==> src/rtl/w_clk_module.sv <==
// -----------------------------------------------------------------------------
// w_clk_module
// Write-side control stage of an asynchronous FIFO. Everything in this block
// runs on w_clk.
//
// Responsibilities:
//   - Owns the binary write pointer and its Gray image. The Gray image is
//     exported to the read domain.
//   - Drives the dual-port RAM write address and write enable.
//   - Brings the read domain's Gray pointer in through a 2-FF synchroniser.
//   - Produces the full, sticky overflow and (optional) almost-full flags.
//
// Optional feature macro: W_ALMOST_FULL_EN
//   Defined   : builds the Gray-to-binary converter and the fill-level compare
//               that drive w_almost_full.
//   Undefined : none of that logic is built, and w_almost_full is held at 0.
//
// Parameters:
//   ADDRESS_SIZE        RAM address width. FIFO depth is 2**ADDRESS_SIZE.
//                       Pointers are ADDRESS_SIZE+1 bits wide. Must be >= 2.
//   ALMOST_FULL_THRESH  Fill level at or above which w_almost_full asserts.
//
// Ports:
//   w_clk          in   write clock
//   wrst           in   synchronous active-high reset
//   w_en           in   write request from the producer
//   r_ptr          in   Gray read pointer (asynchronous to w_clk)
//   w_ptr          out  registered Gray write pointer, to the read domain
//   w_addr         out  RAM write address (low bits of the binary pointer)
//   w_mem_en       out  RAM write enable (combinational, same-cycle accept)
//   w_full         out  registered full flag
//   w_overflow     out  sticky flag: a write was attempted while full
//   w_almost_full  out  registered almost-full flag
// -----------------------------------------------------------------------------
module w_clk_module #(
   parameter int ADDRESS_SIZE       = 4,
   parameter int ALMOST_FULL_THRESH = (2 ** ADDRESS_SIZE) - 2
) (
   input  logic                    w_clk,
   input  logic                    wrst,
   input  logic                    w_en,
   input  logic [ADDRESS_SIZE:0]   r_ptr,
   output logic [ADDRESS_SIZE:0]   w_ptr,
   output logic [ADDRESS_SIZE-1:0] w_addr,
   output logic                    w_mem_en,
   output logic                    w_full,
   output logic                    w_overflow,
   output logic                    w_almost_full
);

   localparam int A  = ADDRESS_SIZE;
   localparam int PW = ADDRESS_SIZE + 1;

   // The full compare inverts the top two pointer bits, so at least two bits
   // are needed. The threshold must be a reachable fill level.
   if (ADDRESS_SIZE < 2) begin : g_bad_address_size
      $error("w_clk_module: ADDRESS_SIZE must be >= 2");
   end
   if ((ALMOST_FULL_THRESH < 0) || (ALMOST_FULL_THRESH > (2 ** ADDRESS_SIZE))) begin : g_bad_thresh
      $error("w_clk_module: ALMOST_FULL_THRESH must lie in 0..2**ADDRESS_SIZE");
   end

   // State registers and their next-state values.
   logic [A:0] w_bin_q, w_bin_d;   // binary write pointer
   logic [A:0] w_ptr_q, w_ptr_d;   // Gray write pointer, always Gray(w_bin_q)
   logic [A:0] rq1_q;              // first synchroniser stage
   logic [A:0] rq2_q;              // second synchroniser stage
   logic       w_full_q, w_full_d;
   logic       w_ovf_q, w_ovf_d;
   logic       w_af_q, w_af_d;

   // Combinational helpers.
   logic       w_inc_s;            // a write is accepted this cycle
   logic [A:0] full_cmp_s;         // Gray value the write pointer has when full

`ifdef W_ALMOST_FULL_EN
   localparam logic [A:0] THRESH_C = PW'(ALMOST_FULL_THRESH);

   logic [A:0] wq2_rbin_s;         // synchronised read pointer, in binary
   logic [A:0] w_level_s;          // fill level after this cycle's write

   // Gray-to-binary: each binary bit is the XOR of all Gray bits at or above it.
   function automatic logic [A:0] gray2bin(input logic [A:0] g);
      logic [A:0] b;
      b[A] = g[A];
      for (int i = A - 1; i >= 0; i--) begin
         b[i] = b[i + 1] ^ g[i];
      end
      return b;
   endfunction
`endif

   // Accept logic, pointer next-state, and full/overflow/almost-full next-state.
   always_comb begin
      // Reset wins over a simultaneous request, and a full FIFO drops the write.
      w_inc_s = w_en & ~w_full_q & ~wrst;

      w_bin_d = w_bin_q + {{A{1'b0}}, w_inc_s};
      w_ptr_d = w_bin_d ^ (w_bin_d >> 1);

      // The FIFO is full when the write pointer is exactly one lap ahead of
      // the read pointer. In Gray code that means the two MSBs differ and
      // the remaining bits match. The compare uses the post-write pointer,
      // so full rises on the same edge that fills the last slot.
      full_cmp_s = {~rq2_q[A:A-1], rq2_q[A-2:0]};
      w_full_d   = (w_ptr_d == full_cmp_s);

      // Sticky until reset.
      w_ovf_d = w_ovf_q | (w_en & w_full_q);

`ifdef W_ALMOST_FULL_EN
      // The subtraction wraps modulo 2**(A+1). Because the read pointer is
      // stale, the level can only be over-estimated, so the flag is
      // pessimistic.
      wq2_rbin_s = gray2bin(rq2_q);
      w_level_s  = w_bin_d - wq2_rbin_s;
      w_af_d     = (w_level_s >= THRESH_C);
`else
      w_af_d = 1'b0;
`endif
   end

   // All w_clk state: pointers, synchroniser, and status flags.
   always_ff @(posedge w_clk) begin
      if (wrst) begin
         w_bin_q  <= '0;
         w_ptr_q  <= '0;
         rq1_q    <= '0;
         rq2_q    <= '0;
         w_full_q <= 1'b0;
         w_ovf_q  <= 1'b0;
         w_af_q   <= 1'b0;
      end else begin
         w_bin_q  <= w_bin_d;
         w_ptr_q  <= w_ptr_d;
         rq1_q    <= r_ptr;
         rq2_q    <= rq1_q;
         w_full_q <= w_full_d;
         w_ovf_q  <= w_ovf_d;
         w_af_q   <= w_af_d;
      end
   end

   assign w_ptr         = w_ptr_q;
   assign w_addr        = w_bin_q[A-1:0];
   assign w_mem_en      = w_inc_s;
   assign w_full        = w_full_q;
   assign w_overflow    = w_ovf_q;
   assign w_almost_full = w_af_q;

endmodule

==> config.mk <==
export PLATFORM = ihp-sg13g2
export DESIGN_NAME = w_clk_module
export DESIGN_NICKNAME = d
export VERILOG_FILES = /design/src/rtl/w_clk_module.sv
export SDC_FILE = /design/constraint.sdc
export NUM_CORES = 1
export LEC_CHECK = 0
export BUFFER_PORTS_ARGS = -buffer_cell sg13g2_buf_4
export CAP_MARGIN = 10
export CORE_AREA = 20 20 83 86
export DETAILED_ROUTE_END_ITERATION = 10
export DIE_AREA = 0 0 103 106
export PLACE_DENSITY_LB_ADDON = 0.3
export SYNTH_ARGS = -nofsm -noshare
export SYNTH_HDL_FRONTEND = slang
export SYNTH_SLANG_ARGS = --single-unit
==> constraint.sdc <==
create_clock -name w_clk -period 1.5 [get_ports w_clk]
set_clock_uncertainty 0.05 [all_clocks]
set_input_delay 0.375 -clock w_clk [delete_from_list [all_inputs] [get_ports w_clk]]
set_output_delay 0.375 -clock w_clk [all_outputs]
set_load 0.02 [all_outputs]
==> run summary <==
The layout overhead on the synthesized area is 25.4%, and the max-slew headroom at the worst pin is 90.1%. The number of cells on the worst reg-to-reg path is 5. The number of top-level pins came out at 21. Setup repair after global routing left no endpoint under its margin.

In this run the register-to-register setup slack is 0.30 ns. Once detailed placement completed, the half-perimeter wirelength came to 2070 microns. The run finished with clean final reports. The placer congestion estimate is 0.484, and the number of rows created at floorplan is 16. Net switching power: 162 uW.

The synthesized design spends more area on one cell type than any other, namely sg13g2_dfrbpq_1. VDD sags by at most 4.23 mV. sg13g2_dfrbpq_1 is the most common cell in the netlist. The tools report the beginning of the worst register-to-register path as w_bin_q[0]$_SDFF_PP0_.

The final total power is 1.04 mW, and the quantity of I/O buffers inserted on ports is 19. The worst register-to-register path ends at w_full$_SDFF_PP0_. After layout, the worst path uses 83.9% of the clock period. The power share of the sequential group was 74.6%. Global routing used 3.81% of the available tracks. Sum of negative setup slack: 0 ns.

In the synthesized netlist the dominant register cell turns out to be sg13g2_dfrbpq_1. Type of the worst setup path: reg -> out. At the end of the flow, the number of nets in the layout was 152. Entering global routing, the biggest net connects 9 pins. For this design, the sink count on the clock tree is 21. Floorplan die area: 10900 sq um. Capturing instance or port of the critical path: w_mem_en.

The nature of the critical path startpoint is a flip-flop. The run gives 0.83 ns as the arrival time of data at the critical path endpoint. Clock-pin slew was measured on the worst setup and hold paths at 0.07 ns.

The count of cell types in the netlist came out at 23. The floorplan core area was 3770 sq um; the clock latency of the later-clocked register in the worst-skew pair was 0.20 ns. The first detailed-routing pass ran for 4 iterations. The reported max-cap violation count was 0. Detailed routing inserted a total of 670 vias. The global-route wire length before repair was 4370 microns; the actual transition at the worst max-transition pin was 0.248 ns. The mean number of vias per cell works out to 4.62. The max-slew violation total from the final report was 0; the share of final-layout standard cells stronger than drive strength 1 was 18.6%. Ranked by instance count, the synthesized netlist is headed by sg13g2_dfrbpq_1 (21), sg13g2_nor2_1 (17), sg13g2_xnor2_1 (11), sg13g2_nor2b_1 (10). The depth of the CTS H-tree was 2. The achievable clock frequency was 795 MHz; the shortest clock period the worst path allows after layout was 1.26 ns.

The max-fanout violation count was 0; the clock buffer count from CTS was 5. The hold violation total from the final report was 0; the count of warnings emitted by yosys was 1. Net switching is 15.5% of the power. The logs give 1.07 ns for the data required time of the worst path and 2530 microns for the overall routed net length. The detailed router finished its first iteration with 51 violations. The logs give 18.4% for the clock group share of total power and 0 for the detailed-route DRC error count. Once the floorplan was initialized, standard cells occupied 48.0% of the core. The share of total power dissipated in combinational logic is 7.1%. TritonCTS built the clock tree. The gate count of the mapped netlist was 99; the highest net fanout along the worst path was 4.

The die boundary height works out to 106 microns. After layout, the worst setup slack is 0.242 ns. STA classifies the critical path endpoint as a primary output. The hold-critical path depth is 1. The repair_antennas step left the layout with diodes totalling 0. By area the synthesized netlist is led by sg13g2_dfrbpq_1 (57%), sg13g2_xnor2_1 (8.8%), sg13g2_nor2_1 (6.8%). For the number of post-CTS setup repair buffers, the log shows 0. Setup violations remaining at the end of the flow were counted as 0.

The run gives 0 as the number of well taps. Internal power comes to 882 uW. The die is 103 microns wide. The post-route antenna net violation count was 0; the leakage power total was 106 nW. The synthesized cell area is 1810 sq um.

Post-detailed-route wirelength per cell: 17.4 microns. Summed over all layers, the global routing overflow is 0. The number of hold buffers added after CTS was 0. Power spread over the standard cell area amounts to 460 nW/um^2. The sequential fraction of the synthesis area was 56.8%. After synthesis the netlist holds a flip-flop and latch count of 21.

OpenSTA, run right after detailed placement, puts the worst setup slack at 0.128 ns. The mean post-synth cell area was 18.3 sq um. Tracing the worst setup path back leads to its startpoint at w_full$_SDFF_PP0_. The via count of the first global-routing pass came out at 734.

The run gives 0 as the total of cells resized after clock tree synthesis. The worst hold path belongs to the class reg -> reg. The area share of the largest cell type after synthesis came out at 56.8%.

The run gives 2 as the number of buffers on the longest clock path. The cell sitting at the root of the clock tree is a sg13g2_buf_2. The initial antenna violation count was 0.
-- cell usage in the layout, fill, tap and decap left out, drive strengths merged, types with 2 or more instances in the layout --
master,Yosys,layout
inv,3,6
a21oi,3,3
dfrbpq,21,21
nand2,4,4
buf,5,28
a221oi,2,2
nor3,4,4
o21ai,2,2
nand2b,3,3
nor2,17,17
tiehi,1,21
xnor2,11,11
xor2,3,3
nand3b,2,2
nor2b,12,12
-- power by group through the flow --
stage / Sequential, mW / Combinational [mW] / Clock [mW]
after floorplan: 0.794 / 0.0425 / 0
after global placement: 0.791 / 0.0712 / 0
after CTS: 0.777 / 0.0737 / 0.202
after global routing: 0.777 / 0.0827 / 0.219
final: 0.778 / 0.0737 / 0.192
after detailed placement: 0.792 / 0.0735 / 0
-- final cells by class --
type                            instances  area [sq um]
Inverter                                3          16.3
Fill cell                             203          1500
Clock buffer                            5          45.4
Timing Repair Buffer                   23           305
Tie cell                               22           160
Sequential cell                        21          1030
Multi-Input combinational cell         68           699
Clock inverter                          3          16.3
-- critical path, cell delays in order, from the launching register on --
cell and delay (ns):
sg13g2_dfrbpq_1 0.22, sg13g2_nand2b_1 0.14, sg13g2_nor2_1 0.14, sg13g2_buf_4 0.15
-- stage by stage --
step	instances	hold slack [ns]	utilization, %	cell area [sq um]
after detailed placement	137	0.199	58.5	2210
after global routing	145	0.223	60.1	2270
after CTS	145	0.216	60.1	2270
after global placement	137	0.198	58.5	2210
after floorplan	119	0.196	-	1960
final	145	0.211	60.1	2270
-- routing by layer --
layer	routed length (microns)	GRT usage, %
Metal2	1530	10.8
Metal3	969	5.30
Metal4	24	0
Metal5	0	0
-- worst min path at each step --
stage | from | end | slack (ns)
final | rq1_q[0]$_SDFF_PP0_ | rq2_q[0]$_SDFF_PP0_ | 0.21
after global routing | rq1_q[3]$_SDFF_PP0_ | rq2_q[3]$_SDFF_PP0_ | 0.22
after CTS | rq1_q[3]$_SDFF_PP0_ | rq2_q[3]$_SDFF_PP0_ | 0.22
after detailed placement | rq1_q[3]$_SDFF_PP0_ | rq2_q[3]$_SDFF_PP0_ | 0.20
after global placement | rq1_q[0]$_SDFF_PP0_ | rq2_q[0]$_SDFF_PP0_ | 0.20
after floorplan | rq1_q[0]$_SDFF_PP0_ | rq2_q[0]$_SDFF_PP0_ | 0.20
-- cell families after synthesis --
kind of cell,after synthesis,synth area share [%]
AND/OR/NAND/NOR,47,23.2
flip-flops,21,56.8
other,2,0.802
buffers and inverters,8,3.81
AO/OA/AOI/OAI,7,4.11
XOR/XNOR,14,11.2
-- registers in the layout, summed over array words and instances (netlist names) --
signal / count
w_ptr: 4
w_full: 1
rq1_q: 5
w_bin_q: 5
w_overflow: 1
rq2_q: 5
Power figures use the tool's default switching activity.
